`src/rtl/fifo_rd_pkg.sv`:
```
// Shared definitions for the read-side FIFO drain: default sizes, the debug
// state encoding, the output-buffer depth and small occupancy helpers.
package fifo_rd_pkg;

   localparam int unsigned DATA_W_DEF    = 16;
   localparam int unsigned FRAME_LEN_DEF = 8;

   // Depth of the local output buffer; it also bounds outstanding reads.
   localparam int unsigned BUF_DEPTH = 3;
   localparam int unsigned OCC_W     = 2;

   typedef logic [OCC_W-1:0] occ_t;
   typedef logic [1:0]       ptr_t;

   typedef enum logic [1:0] {
      ST_IDLE  = 2'd0,
      ST_FETCH = 2'd1,
      ST_STALL = 2'd2
   } rd_state_e;

   // Words buffered plus the word still coming out of the FIFO.
   function automatic logic [2:0] pending(input occ_t occ, input logic inflight);
      return {1'b0, occ} + {2'b00, inflight};
   endfunction

   // Ring-pointer increment modulo BUF_DEPTH.
   function automatic ptr_t ptr_inc(input ptr_t p);
      return (p == ptr_t'(BUF_DEPTH - 1)) ? ptr_t'(0) : p + ptr_t'(1);
   endfunction

endpackage

```
`src/rtl/rd_out_buffer.sv`:
```
// Three-entry register FIFO between the FIFO read port and the downstream
// valid/ready interface. Push and pop may happen in the same cycle.
module rd_out_buffer
   import fifo_rd_pkg::*;
#(
   parameter int unsigned DATA_W = DATA_W_DEF
) (
   input  logic              clk,
   input  logic              reset,
   input  logic              push,
   input  logic [DATA_W-1:0] push_data,
   input  logic              pop,
   output occ_t              occ,
   output logic [DATA_W-1:0] head_data
);

   logic [DATA_W-1:0] mem_q [BUF_DEPTH];

   ptr_t wr_ptr_q, wr_ptr_d;
   ptr_t rd_ptr_q, rd_ptr_d;
   occ_t occ_q, occ_d;
   logic push_ok, pop_ok;

   // Qualify requests and compute next pointers and occupancy.
   always_comb begin
      // NOTE: every signal assigned here gets a default first, so no path leaves it unassigned and no latch is inferred.
      wr_ptr_d = wr_ptr_q;
      rd_ptr_d = rd_ptr_q;
      occ_d    = occ_q;
      pop_ok   = pop && (occ_q != occ_t'(0));
      push_ok  = push && ((occ_q != occ_t'(BUF_DEPTH)) || pop_ok);

      if (push_ok) begin
         wr_ptr_d = ptr_inc(wr_ptr_q);
      end
      if (pop_ok) begin
         rd_ptr_d = ptr_inc(rd_ptr_q);
      end
      unique case ({push_ok, pop_ok})
         2'b10:   occ_d = occ_q + occ_t'(1);
         2'b01:   occ_d = occ_q - occ_t'(1);
         default: occ_d = occ_q;
      endcase
   end

   // Pointer and occupancy registers.
   always_ff @(posedge clk) begin
      // NOTE: sequential state uses non-blocking assignments so every flop samples pre-edge values.
      if (reset) begin
         wr_ptr_q <= '0;
         rd_ptr_q <= '0;
         occ_q    <= '0;
      end else begin
         wr_ptr_q <= wr_ptr_d;
         rd_ptr_q <= rd_ptr_d;
         occ_q    <= occ_d;
      end
   end

   // Word storage.
   always_ff @(posedge clk) begin
      // NOTE: storage is deliberately not reset; occupancy decides which entries are visible.
      if (push_ok) begin
         mem_q[wr_ptr_q] <= push_data;
      end
   end

   assign occ       = occ_q;
   assign head_data = mem_q[rd_ptr_q];

endmodule

```
`src/rtl/fifo_rd_drain.sv`:
```
// Read-domain consumer of the asynchronous FIFO. Issues reads against a
// credit of three (buffer plus one in flight), absorbs the FIFO's one-cycle
// read latency and re-presents words downstream in fixed-length frames with
// a running XOR checksum. The debug state is exported on the state port.
module fifo_rd_drain
   import fifo_rd_pkg::*;
#(
   parameter int unsigned DATA_W    = DATA_W_DEF,
   parameter int unsigned FRAME_LEN = FRAME_LEN_DEF
) (
   input  logic              rd_clk,
   input  logic              reset,
   input  logic              empty,
   input  logic [DATA_W-1:0] data_out_fifo,
   output logic              rd_en,
   output logic [DATA_W-1:0] out_data,
   output logic              out_valid,
   input  logic              out_ready,
   output logic              out_last,
   output logic [DATA_W-1:0] frame_sum,
   output logic [15:0]       frame_cnt,
   output rd_state_e         state
);

   localparam int unsigned IDX_W = (FRAME_LEN > 1) ? $clog2(FRAME_LEN) : 1;
   localparam logic [IDX_W-1:0] LAST_IDX = IDX_W'(FRAME_LEN - 1);

   occ_t              occ;
   logic [DATA_W-1:0] head_data;
   logic [2:0]        pend;
   logic              hs;

   logic              inflight_q, inflight_d;
   logic [IDX_W-1:0]  word_idx_q, word_idx_d;
   logic [DATA_W-1:0] acc_q, acc_d;
   logic [15:0]       frame_cnt_q, frame_cnt_d;
   rd_state_e         state_q;

   rd_out_buffer #(
      .DATA_W (DATA_W)
   ) u_buf (
      .clk       (rd_clk),
      .reset     (reset),
      .push      (inflight_q),
      .push_data (data_out_fifo),
      .pop       (hs),
      .occ       (occ),
      .head_data (head_data)
   );

   // Credit and handshake decode; only registered state feeds rd_en.
   always_comb begin
      pend       = pending(occ, inflight_q);
      rd_en      = !reset && !empty && (pend < 3'(BUF_DEPTH));
      inflight_d = rd_en;
      out_valid  = (occ != occ_t'(0));
      out_data   = out_valid ? head_data : '0;
      out_last   = out_valid && (word_idx_q == LAST_IDX);
      frame_sum  = acc_q ^ out_data;
      hs         = out_valid && out_ready;
   end

   // Frame position, checksum accumulator and completed-frame counter.
   always_comb begin
      word_idx_d  = word_idx_q;
      acc_d       = acc_q;
      frame_cnt_d = frame_cnt_q;
      if (hs) begin
         if (out_last) begin
            word_idx_d  = '0;
            acc_d       = '0;
            frame_cnt_d = frame_cnt_q + 16'd1;
         end else begin
            word_idx_d  = word_idx_q + IDX_W'(1);
            acc_d       = acc_q ^ out_data;
         end
      end
   end

   // Read-tracking and framing registers; reset drops the in-flight word.
   always_ff @(posedge rd_clk) begin
      if (reset) begin
         inflight_q  <= 1'b0;
         word_idx_q  <= '0;
         acc_q       <= '0;
         frame_cnt_q <= '0;
      end else begin
         inflight_q  <= inflight_d;
         word_idx_q  <= word_idx_d;
         acc_q       <= acc_d;
         frame_cnt_q <= frame_cnt_d;
      end
   end

   // Debug FSM following credit usage; it does not steer the datapath.
   always_ff @(posedge rd_clk) begin
      if (reset) begin
         state_q <= ST_IDLE;
      end else begin
         unique case (state_q)
            ST_IDLE: begin
               if (rd_en) begin
                  state_q <= ST_FETCH;
               end
            end
            ST_FETCH, ST_STALL: begin
               if ((pend == 3'd0) && !rd_en) begin
                  state_q <= ST_IDLE;
               end else if (pend == 3'(BUF_DEPTH)) begin
                  state_q <= ST_STALL;
               end else begin
                  state_q <= ST_FETCH;
               end
            end
            default: state_q <= ST_IDLE;
         endcase
      end
   end

   assign frame_cnt = frame_cnt_q;
   assign state     = state_q;

endmodule

```
`config.mk`:
```
export PLATFORM = asap7
export DESIGN_NAME = fifo_rd_drain
export DESIGN_NICKNAME = d
export VERILOG_FILES = /design/src/rtl/fifo_rd_pkg.sv /design/src/rtl/rd_out_buffer.sv /design/src/rtl/fifo_rd_drain.sv
export SDC_FILE = /design/constraint.sdc
export NUM_CORES = 1
export LEC_CHECK = 0
export ABC_CLOCK_PERIOD_IN_PS = 295
export BUFFER_PORTS_ARGS = -buffer_cell BUFx3_ASAP7_75t_R
export CORE_ASPECT_RATIO = 1.5
export CORE_MARGIN = 3
export CORE_UTILIZATION = 52
export CORNER = BC
export CTS_CLUSTER_DIAMETER = 20
export DETAILED_ROUTE_END_ITERATION = 16
export PLACE_DENSITY = 0.79
export SLEW_MARGIN = 15
export SYNTH_ARGS = -nofsm -noshare
export SYNTH_HDL_FRONTEND = slang
export SYNTH_SLANG_ARGS = --single-unit
```
`constraint.sdc`:
```
# times in ps, capacitances in fF
create_clock -name rd_clk -period 295 [get_ports rd_clk]
set_clock_uncertainty 10 [all_clocks]
set_input_delay 59 -clock rd_clk [delete_from_list [all_inputs] [get_ports rd_clk]]
set_output_delay 59 -clock rd_clk [all_outputs]
set_load 2 [all_outputs]
```
## Yosys cells after proc, flatten, opt, wreduce, memory -nomap -nowiden

Memories as Yosys holds them, arrays and structs flattened. A register that Yosys moved wholly into a read port is not among the register bits.
Cells that the tools add are included.

- Flip-flop bits (word level): 44
- Latch bits: 0
- Memories: 1
- Word-level logic and storage cells: 59
- Bits in read-only memories: 0
- Bits in writable memories: 48

Memories:

| memory | words | width | rd ports | clocked after memory_dff | wr ports | RTL line | text |
|---|---|---|---|---|---|---|---|
| u_buf.mem_q | 3 | 16 | 1 | 1 | 1 | rd_out_buffer.sv:17 | `logic [DATA_W-1:0] mem_q [BUF_DEPTH];` |

- Equality and inequality tests: 10
- Multiplexer cells: 14
- Magnitude comparators: 1
- Add/sub/neg operators: 7
- Multiply operators: 0
- Shift operators: 0
- Reduce and logical (&&, ||, !) cells: 17
- Div/mod/pow operators: 0
- Bitwise operators: 1

Operators with widths:

| operator | count |
|---|---|
| $mux 16 | 2 |
| $add 16x1->16 const B | 1 |
| $xor 16x16->16 | 1 |
| $mux 2 | 7 |
| $eq 2x2->1 const B | 4 |
| $pmux 2 s2 | 2 |
| $logic_and 1x1->1 | 7 |
| $add 2x1->2 const B | 3 |
| $eq 2x1->1 const B | 2 |
| $ne 2x2->1 const B | 2 |
| $reduce_bool 2->1 | 2 |
| $add 2x1->3 | 1 |
| $add 3x1->3 const B | 1 |
| $eq 3x2->1 const B | 1 |
| $eq 3x3->1 const B | 1 |
| $logic_not 1->1 | 3 |
| $logic_not 3->1 | 1 |
| $lt 3x2->1 const B | 1 |
| $mux 3 | 1 |
| $logic_not 2->1 | 1 |
| $mux 1 | 2 |
| $reduce_and 2->1 | 1 |
| $reduce_or 2->1 | 1 |
| $sub 2x1->2 const B | 1 |
| $logic_or 1x1->1 | 1 |

## Logic depth before layout (Yosys ltp)

Gate-level depths: netlist of the first run.

- Word-level depth: 7
- Gate-level depth with buffers: 8
- Depth with buffers taken out: 6

## Cells and area by module

A second synthesis of the first run with hierarchy kept.

- Cell total of the unflattened synthesis: 553
- Area, all modules: 69.226 um^2

Modules (own cells, without submodules):

| module | cells each | area an instance (um^2) | instances | sequential area each (um^2) |
|---|---|---|---|---|
| rd_out_buffer | 285 | 36.669 | 1 | 16.330 |
| fifo_rd_drain | 268 | 32.557 | 1 | 11.081 |

## Worst setup path after synthesis of the first run

Ideal clock, no wire load.

- Path kind: flip-flop to output port
- Start point: register u_buf.occ_q[1], in the netlist u_buf.occ[1]
- End point: output frame_sum[10]
- Arrival time: 180.7 ps
- Buffers on the path: 1
- Setup slack: 45.3 ps
- Cell stages (with the launch flop): 7
- Cells stage by stage: DFFHQNx1 -> AND2x4 -> INVx3 -> NAND2x2 -> BUFx3 -> OAI22x1 -> XNOR2x2

- Cells in the longest elaborated chain, start to end: 3

Ends and longest elaborated chain:

| item | RTL line | text |
|---|---|---|
| from (decl) | rd_out_buffer.sv:21 | `occ_t occ_q, occ_d;` |
| from (signal assigned) | rd_out_buffer.sv:52 | `occ_q <= '0;` |
| from (signal assigned) | rd_out_buffer.sv:56 | `occ_q <= occ_d;` |
| $reduce_bool 2->1 | fifo_rd_drain.sv:56 | `out_valid = (occ != occ_t'(0));` |
| via out_valid | fifo_rd_drain.sv:17 | `output logic out_valid,` |
| $mux 16 | fifo_rd_drain.sv:57 | `out_data = out_valid ? head_data : '0;` |
| via out_data[10] | fifo_rd_drain.sv:16 | `output logic [DATA_W-1:0] out_data,` |
| $xor 16x16->16 | fifo_rd_drain.sv:59 | `frame_sum = acc_q ^ out_data;` |
| to (decl) | fifo_rd_drain.sv:20 | `output logic [DATA_W-1:0] frame_sum,` |

The timed path passes the listed nets, and every way through them passes these cells.

## Worst setup path in the final report of the first run

- Start point: register u_buf.occ_q[0], in the netlist u_buf.occ[0]
- End point: output frame_sum[9]

- Cells in the longest elaborated chain, start to end: 3

Ends and longest elaborated chain:

| item | RTL line |
|---|---|
| $reduce_bool 2->1 | fifo_rd_drain.sv:56 |
| $mux 16 | fifo_rd_drain.sv:57 |
| $xor 16x16->16 | fifo_rd_drain.sv:59 |

No other way between the ends.

==> out/qor.yml, run 1 <==
status: "completed"
diodes: 0
cp-end-kind: "output pin"
ys_seq_area_frac: 0.4275
grt_pass1_wl_mm: 2.050
cp_slowest_cell: "DFFHQNx1"
dr.first_iter.drc_count: 97
clkSinkCount: 94
drt-total-wl_mm: 1.318
r2r_setup_slack_ps: 58
ir_drop_v: 0.005609
worst_slew_pin_slew_ps: 72.49
drive_gt1_frac: 0.3834
rows: 49
hold_slack_ps: 4.763
crit_fanout: 6
cts_buffers: 9
syn_nets: 497
die_w_um: 15.07
start_util: 0.5375
drt_pre_antenna_iters: 4
hold_violations: 0
syn_area_um2: 64.12
critPathRequiredTime_ps: 226
via_count: 4346
place_ws_ps: 34.07
synth-seq-cells: 94
synthMostInstantiatedCell: "DFFHQNx1"
netlist_top_cells_area: "DFFHQNx1 (43%), AO21x1 (7.4%), OA21x2 (5.9%)"
arrival_ps: 219
clkLatencyLatePin_ps: 48
cts_tree: "done"
place_congestion: 0.5434
fin_ws_ps: 6.908
synth.avg_cell_area_um2: 0.1344
path_delay_family: "flip-flops"
dominantRegCellSynth: "DFFHQNx1"
path_class: "reg2out"
wl_per_cell_um: 1.985
die_h_um: 19.60
ys_types: 35
design.core.area_um2: 119.3
grt_max_degree: 24
syn_inst: 477
fmax_ghz: 3.471
clk_pin_slew_ps: 22
async_flop_share: 0
period_minus_slack_ps: 288.1
n_fill_cell: 591
critPathLaunch: "u_buf.occ[0]"
vias_per_cell: 6.545
power.leakage_nw: 51.54
area.growth.synth_to_final_pct: 19.08
place_hpwl_um: 975.9
min_path_type: "in2reg"
maxSlewViolCount: 0
min_from: "empty"
post-route-drc-count: 0
die_area_um2: 295.3
relSlewSlack: 0.7735
final_nets: 581
cp-start-kind: "flop"
setup_viol: 0
cts.path.max_buffers: 2
ant_nets: 0
grt_use_total: 0.05287
grt_pass1_vias: 4097
h-tree-depth: 3
top_level_ports: 73
power_density_mw_per_mm2: 16760
path_buf_inv: 3
drv_cap: 0
globalRouteOverflowTotal: 0
critical-path-max-stage-delay_ps: 46
synth_top_cell_area_share: 0.4275
yosys_warnings: 1
r2r-start: "u_buf.occ[0]"
min_period_over_period: 0.9766
crit_chain: "AND2x4 > INVx3 > NAND2x2 > BUFx6f > OAI22x1 > XNOR2x2 > BUFx3"
synth_area_leader_cell: "DFFHQNx1"
io_buffers: 72
synth_common_cells: "DFFHQNx1 (94), AO21x1 (54), INVx1 (45)"
cts_root_buffer: "BUFx4"
[final cells by class]
type                       count  area [um^2]  share of cell area
clock buffer                  13        2.347             0.03074
clock inverter                 3       0.2916            0.003819
inverter                      46        2.056             0.02692
multi-input combinational    309        32.31              0.4231
sequential                    94        27.43              0.3592
tap                           98        2.858             0.03743
timing repair buffer         101        9.069              0.1188
[what timing repair did]
action | 4_1_cts | 5_1_grt
pin swaps | 1 | 13
endpoints found under the setup margin | 16 | 16
hold buffers | 0 | 0
setup buffers | 4 | 13
resized for setup | 1 | 3
[placed cells by master (no fill, tap or decap), types with 2 or more instances in the layout]
master and n:
OR3x1 10, AND3x1 27, BUFx4f 3, AND4x1 3, OAI22x1 16, OA211x2 2
XNOR2x1 6, BUFx6f 3, BUFx24 3, OR3x2 2, OR5x1 5, AOI211x1 2
OA21x2 37, OR4x1 2, AOI21x1 3, NAND2x1 41, AO21x1 54, XNOR2x2 17
INVx3 2, AND2x4 3, AND2x2 24, XOR2x2 3, NOR2x1 18, OR4x2 3
OAI21x1 24, DFFHQNx1 93, BUFx3 96, BUFx4 9, INVx1 44
[power breakdown]
part	switching [W]	leakage [nW]	internal [W]	total [W]
Clock	0.000178	2.37	0.000224	0.000401
Combinational	0.000103	34.7	0.000152	0.000255
Sequential	0.0000468	14.5	0.000576	0.000623
Total	0.000327	51.5	0.000952	0.00128
[registers in the layout, summed over array words and instances (netlist names), 2 cells and up, named ones only]
name            flops
u_buf.wr_ptr_q      2
frame_cnt          16
word_idx_q          3
state               2
acc_q              16
u_buf.rd_ptr_q      2
u_buf.mem_q        48
u_buf.occ           2
[per-stage QoR]
step / instance area (um^2) / power, W / cells / util / setup TNS, ps
2_1_floorplan: 64.12 / 0.0008448 / 477 / - / 0
3_3_place_gp: 72.03 / 0.0008850 / 631 / 0.6037 / 0
3_5_place_dp: 72.03 / 0.0008881 / 631 / 0.6037 / 0
4_1_cts: 75.15 / 0.001276 / 651 / 0.6298 / 0
5_1_grt: 76.36 / 0.001309 / 664 / 0.6400 / -2.223
6_report: 76.36 / 0.001279 / 664 / 0.6400 / 0
[path summary, 6_finish.rpt]
kind / endpoint / depth (start not counted)
max: frame_sum[9] / 7
min reg2reg: frame_cnt[11] / 1
min: inflight_q / 2
max reg2reg: u_buf.mem_q[2][15] / 8
[per-layer routing]
layer	routed length (um)	GRT usage
M5	76	0.02610
M6	0	0
M7	0	0
M3	632	0.1022
M2	463	0.1011
M4	147	0.02954
[kinds of logic after synthesis]
kind of cell,count (synthesis),share of synthesized area
XOR/XNOR,26,0.06639
AND/OR/NAND/NOR,143,0.2060
buffers and inverters,74,0.06867
AO/OA/AOI/OAI,139,0.2294
adder cells (fa/ha/maj),1,0.002046
flip-flops,94,0.4275
Power figures use the tool's default switching activity.
==> run 2, diff against run 1 <==
--- a/config.mk
+++ b/config.mk
@@ -13,6 +13,7 @@
 export CORNER = BC
 export CTS_CLUSTER_DIAMETER = 20
 export DETAILED_ROUTE_END_ITERATION = 16
+export HOLD_SLACK_MARGIN = 10.0
 export PLACE_DENSITY = 0.79
 export SLEW_MARGIN = 15
 export SYNTH_ARGS = -nofsm -noshare
==> out/qor.yml, run 2 (synthesis results as in run 1) <==
place_hpwl_um: 975.9  # unchanged
grt_use_total: 0.05289  # about the same
grt_pass1_vias: 4105  # +0.20%
rows: 49  # unchanged
wl_per_cell_um: 1.979  # -0.30%
die_area_um2: 295.3  # unchanged
wl_m3_um: 637  # +0.79%
maxSlewViolCount: 0  # unchanged
top_register: "u_buf.mem_q"
power_density_mw_per_mm2: 16710  # -0.29%
critPathRequiredTime_ps: 226  # about the same
design.core.area_um2: 119.3  # unchanged
clk_pin_slew_ps: 23  # about the same
worst_slew_pin_slew_ps: 71.60  # -0.8941 ps
top_level_ports: 73  # unchanged
final_area_um2: 76.65  # +0.38%
final_cell_mix: "BUFx3 (96), DFFHQNx1 (93), AO21x1 (54), INVx1 (44), NAND2x1 (41)"
place_congestion: 0.5434  # unchanged
status: "completed"
ant_nets: 0  # unchanged
drt-total-wl_mm: 1.322  # +0.30%
drive_gt1_frac: 0.3877  # +0.004327
cts_tree: "done"
period_minus_slack_ps: 288.3  # +0.1917 ps
fmax_ghz: 3.469  # about the same
post-route-drc-count: 0  # unchanged
clkLatencyLatePin_ps: 49  # about the same
relSlewSlack: 0.7763  # +0.002794
arrival_ps: 219  # about the same
drt_pre_antenna_iters: 4  # unchanged
ir_drop_v: 0.005609  # about the same
cts_root_buffer: "BUFx4"
h-tree-depth: 3  # unchanged
post-route-util: 0.6424  # +0.002444
cts_buffers: 9  # unchanged
globalRouteOverflowTotal: 0  # unchanged
start_util: 0.5375  # unchanged
grt_max_degree: 24  # unchanged
layout_commonest_cell: "BUFx3"
via_count: 4374  # +0.64%
area.growth.synth_to_final_pct: 19.53
clkSinkCount: 94  # unchanged
dr.first_iter.drc_count: 117  # +21%
placed_area_um2: 72.03  # unchanged
min_period_over_period: 0.9772  # about the same
die_h_um: 19.60  # unchanged
diodes: 0  # unchanged
crit_fanout: 6  # unchanged
min_path_type: "in2reg"
power.leakage_nw: 51.72  # +0.34%
drv_cap: 0  # unchanged
die_w_um: 15.07  # unchanged
route.m4.wl_um: 157  # +6.8%
fin_ws_ps: 6.716  # -0.1916 ps
cp-end-kind: "output pin"
vias_per_cell: 6.548  # about the same
cp-start-kind: "flop"
path_class: "reg2out"
largest_reg_flops: 48  # unchanged
final_nets: 585  # +0.69%
grt_pass1_wl_mm: 2.051  # about the same
place_ws_ps: 34.07  # unchanged
cts.path.max_buffers: 2  # unchanged
io_buffers: 72  # unchanged
m2_length_um: 453  # -2.2%
setup_viol: 0  # unchanged
hold_violations: 0  # unchanged
## run 2: cell count changes in the layout (fill, tap and decap cells not counted)
cell / before / now
BUFx2: 0 / 4
## run 2: power breakdown
group          switching [W]  internal (W)
logic               0.000103      0.000153
clock network       0.000178      0.000224
registers          0.0000468      0.000576
## run 2: worst paths after layout
path / start / end / slack [ps] / cells past startpoint
min: data_out_fifo[9] / u_buf.mem_q[0][9] / 12 / 2
min reg2reg: frame_cnt[11] / frame_cnt[11] / 35 / 1
max reg2reg: u_buf.occ[0] / u_buf.mem_q[2][15] / 58 / 8
max: u_buf.occ[0] / frame_sum[9] / 7 / 7
## run 2: area by class of cell
| type | count | area [um^2] |
|---|---|---|
| clock buffer | 13 | 2.347 |
| clock inverter | 3 | 0.2916 |
| fill | 594 | 42.66 |
| inverter | 46 | 2.056 |
| multi-input combinational | 309 | 32.31 |
| sequential | 94 | 27.43 |
| tap | 98 | 2.858 |
| timing repair buffer | 105 | 9.360 |
## run 2: stage by stage
stage	TNS, ps	cells	hold WS [ps]	total power (W)
final	0	668	11.74	0.001281
after global routing	-2.223	668	10.16	0.001310
after CTS	0	653	10.87	0.001277
after floorplan	0	477	29.09	0.0008448
after global placement	0	631	31.81	0.0008850
after detailed placement	0	631	33.76	0.0008881
## run 2: routing by layer
metal	share of wire	vias to the layer above	GRT usage
M7	0	-	0
M6	0	0	0
M5	0.055	0	0.02583
M4	0.12	51	0.02968
M3	0.48	212	0.1024
M2	0.34	2353	0.1011
M1	-	1758	-
## run 2: what timing repair did
item	CTS	global route
setup endpoints to repair	16	16
setup buffers	4	13
pin swaps	1	13
hold endpoints to repair	1	2
hold buffers	2	2
gates resized for setup	1	3
## run 2: worst max-delay path: stages (launching register included)
cell	delay, ps
DFFHQNx1	46
AND2x4	21
INVx3	10
NAND2x2	10
BUFx6f	18
OAI22x1	19
XNOR2x2	28
BUFx3	14
==> run 3, diff against run 2 <==
--- a/config.mk
+++ b/config.mk
@@ -5,16 +5,16 @@
 export SDC_FILE = /design/constraint.sdc
 export NUM_CORES = 1
 export LEC_CHECK = 0
-export ABC_CLOCK_PERIOD_IN_PS = 295
+export ABC_CLOCK_PERIOD_IN_PS = 330
 export BUFFER_PORTS_ARGS = -buffer_cell BUFx3_ASAP7_75t_R
 export CORE_ASPECT_RATIO = 1.5
 export CORE_MARGIN = 3
-export CORE_UTILIZATION = 52
+export CORE_UTILIZATION = 58
 export CORNER = BC
 export CTS_CLUSTER_DIAMETER = 20
 export DETAILED_ROUTE_END_ITERATION = 16
 export HOLD_SLACK_MARGIN = 10.0
-export PLACE_DENSITY = 0.79
+export PLACE_DENSITY = 0.86
 export SLEW_MARGIN = 15
 export SYNTH_ARGS = -nofsm -noshare
 export SYNTH_HDL_FRONTEND = slang
==> constraint.sdc (replaced) <==
# times in ps, capacitances in fF
create_clock -name rd_clk -period 330 [get_ports rd_clk]
set_clock_uncertainty 10 [all_clocks]
set_input_delay 66 -clock rd_clk [delete_from_list [all_inputs] [get_ports rd_clk]]
set_output_delay 66 -clock rd_clk [all_outputs]
set_load 2 [all_outputs]
==> out/qor.yml, run 3 (synthesis results as in run 1) <==
ir_drop_v: 0.004740  # -15%
critPathRequiredTime_ps: 254  # +28 ps
layout_commonest_cell: "DFFHQNx1"
fmax_ghz: 3.099
setup_viol: 0  # unchanged
cp-start-kind: "flop"
rows: 46  # -6.1%
grt_pass1_vias: 4095  # -0.24%
min_period_over_period: 0.9779
place_congestion: 0.5629  # +3.6%
diodes: 0  # unchanged
crit_chain: "AND2x4 > INVx3 > NAND2x2 > OAI22x1 > XNOR2x2 > BUFx3"
grt_pass1_wl_mm: 2.008  # -2.1%
hold_violations: 0  # unchanged
grt_max_degree: 27  # +13%
path_class: "reg2out"
power_density_mw_per_mm2: 14850  # -11%
cp_slowest_cell: "DFFHQNx2"
post-route-drc-count: 0  # unchanged
io_buffers: 72  # unchanged
largest_reg_flops: 48  # unchanged
place_hpwl_um: 970.5  # -0.55%
period_minus_slack_ps: 322.7
drive_gt1_frac: 0.3643  # -0.02342
via_count: 4175  # -4.5%
drt_pre_antenna_iters: 4  # unchanged
maxSlewViolCount: 0  # unchanged
design.core.area_um2: 106.0  # -11%
tns_ps: 0  # unchanged
rsz0062_at_grt: "no"
ant_nets: 0  # unchanged
top_register: "u_buf.mem_q"
globalRouteOverflowTotal: 0  # unchanged
worst_slew_pin_slew_ps: 96.46  # +24.86 ps
drv_cap: 0  # unchanged
n_fill_cell: 496  # -16%
relSlewSlack: 0.6986  # -0.07769
start_util: 0.6051  # +0.06766
cts.path.max_buffers: 2  # unchanged
status: "completed"
arrival_ps: 247  # +27 ps
power.leakage_nw: 49.43  # -4.4%
clkSinkCount: 94  # unchanged
grt_use_total: 0.05562  # +0.002730
crit_fanout: 16  # +10
final_nets: 565  # -3.4%
h-tree-depth: 3  # unchanged
cts_root_buffer: "BUFx4"
cp-end-kind: "output pin"
clkLatencyLatePin_ps: 48  # about the same
hold_buffers: 0  # -2
die_w_um: 14.59  # -3.2%
top_level_ports: 73  # unchanged
dr.first_iter.drc_count: 133  # +14%
vias_per_cell: 6.513  # -0.53%
critical-path-max-stage-delay_ps: 52  # +6 ps
min_path_type: "in2reg"
die_area_um2: 275.3  # -6.8%
cts_tree: "done"
die_h_um: 18.88  # -3.7%
cts_buffers: 9  # unchanged
area.growth.synth_to_final_pct: 16.05
wl_per_cell_um: 1.988  # +0.43%
drt-total-wl_mm: 1.274  # -3.6%
final_cell_mix: "DFFHQNx1 (92), BUFx3 (82), AO21x1 (54), INVx1 (45), NAND2x1 (41)"
clk_pin_slew_ps: 21  # -3 ps
hold_slack_ps: 12.37  # +0.6327 ps
==> run 3: area by class of cell <==
class	instances	area, um^2	area share
multi-input combinational	309	32.31	0.4342
sequential	94	27.44	0.3687
timing repair buffer	85	7.611	0.1023
tap	92	2.683	0.03605
clock buffer	15	2.333	0.03135
inverter	46	2.041	0.02743
==> run 3: power breakdown <==
| part | internal [W] | switching (W) |
|---|---|---|
| clock | 0.000184 | 0.000144 |
| combinational | 0.000130 | 0.0000895 |
| sequential | 0.000516 | 0.0000415 |
==> run 3: critical path, delay by kind of cell (launching register included) <==
family	cells	cell delay, ps
buf+inv	2	24
compound gates	1	33
simple gates	2	47
xor+xnor	1	29
flops	1	52
==> run 3: final timing paths <==
| path | startpoint | to | slack (ps) | cells after the start |
|---|---|---|---|---|
| worst min register to register | frame_cnt[11] | frame_cnt[11] | 33 | 1 |
| worst max-delay path | u_buf.occ[1] | frame_sum[12] | 7 | 6 |
| worst max register to register | word_idx_q[1] | frame_cnt[13] | 101 | 5 |
| worst min-delay path | empty | inflight_q | 12 | 2 |
==> run 3: what timing repair did <==
action	CTS	global route
resized for setup	0	2
setup endpoints to repair	0	15
setup buffers	0	5
==> run 3: per-stage QoR <==
stage / setup slack, ps / total power [W] / std cells / instance area, um^2 / utilization
final: 7.306 / 0.001105 / 641 / 74.42 / 0.7023
after global routing: 0.8548 / 0.001131 / 641 / 74.42 / 0.7023
after CTS: 4.890 / 0.001106 / 636 / 73.95 / 0.6979
after detailed placement: 58.01 / 0.0007933 / 621 / 71.62 / 0.6758
after global placement: 62.91 / 0.0007903 / 621 / 71.62 / 0.6758
after floorplan: 73.33 / 0.0007552 / 477 / 64.12 / -
==> run 3: per-layer routing <==
layer	wire, um	vias to the layer above	share of wire	global-route usage
M7	0	-	0	0
M6	0	0	0	0
M5	78	2	0.061	0.02774
M4	145	50	0.11	0.03204
M3	602	181	0.47	0.1075
M2	448	2224	0.35	0.1055
M1	-	1718	-	-
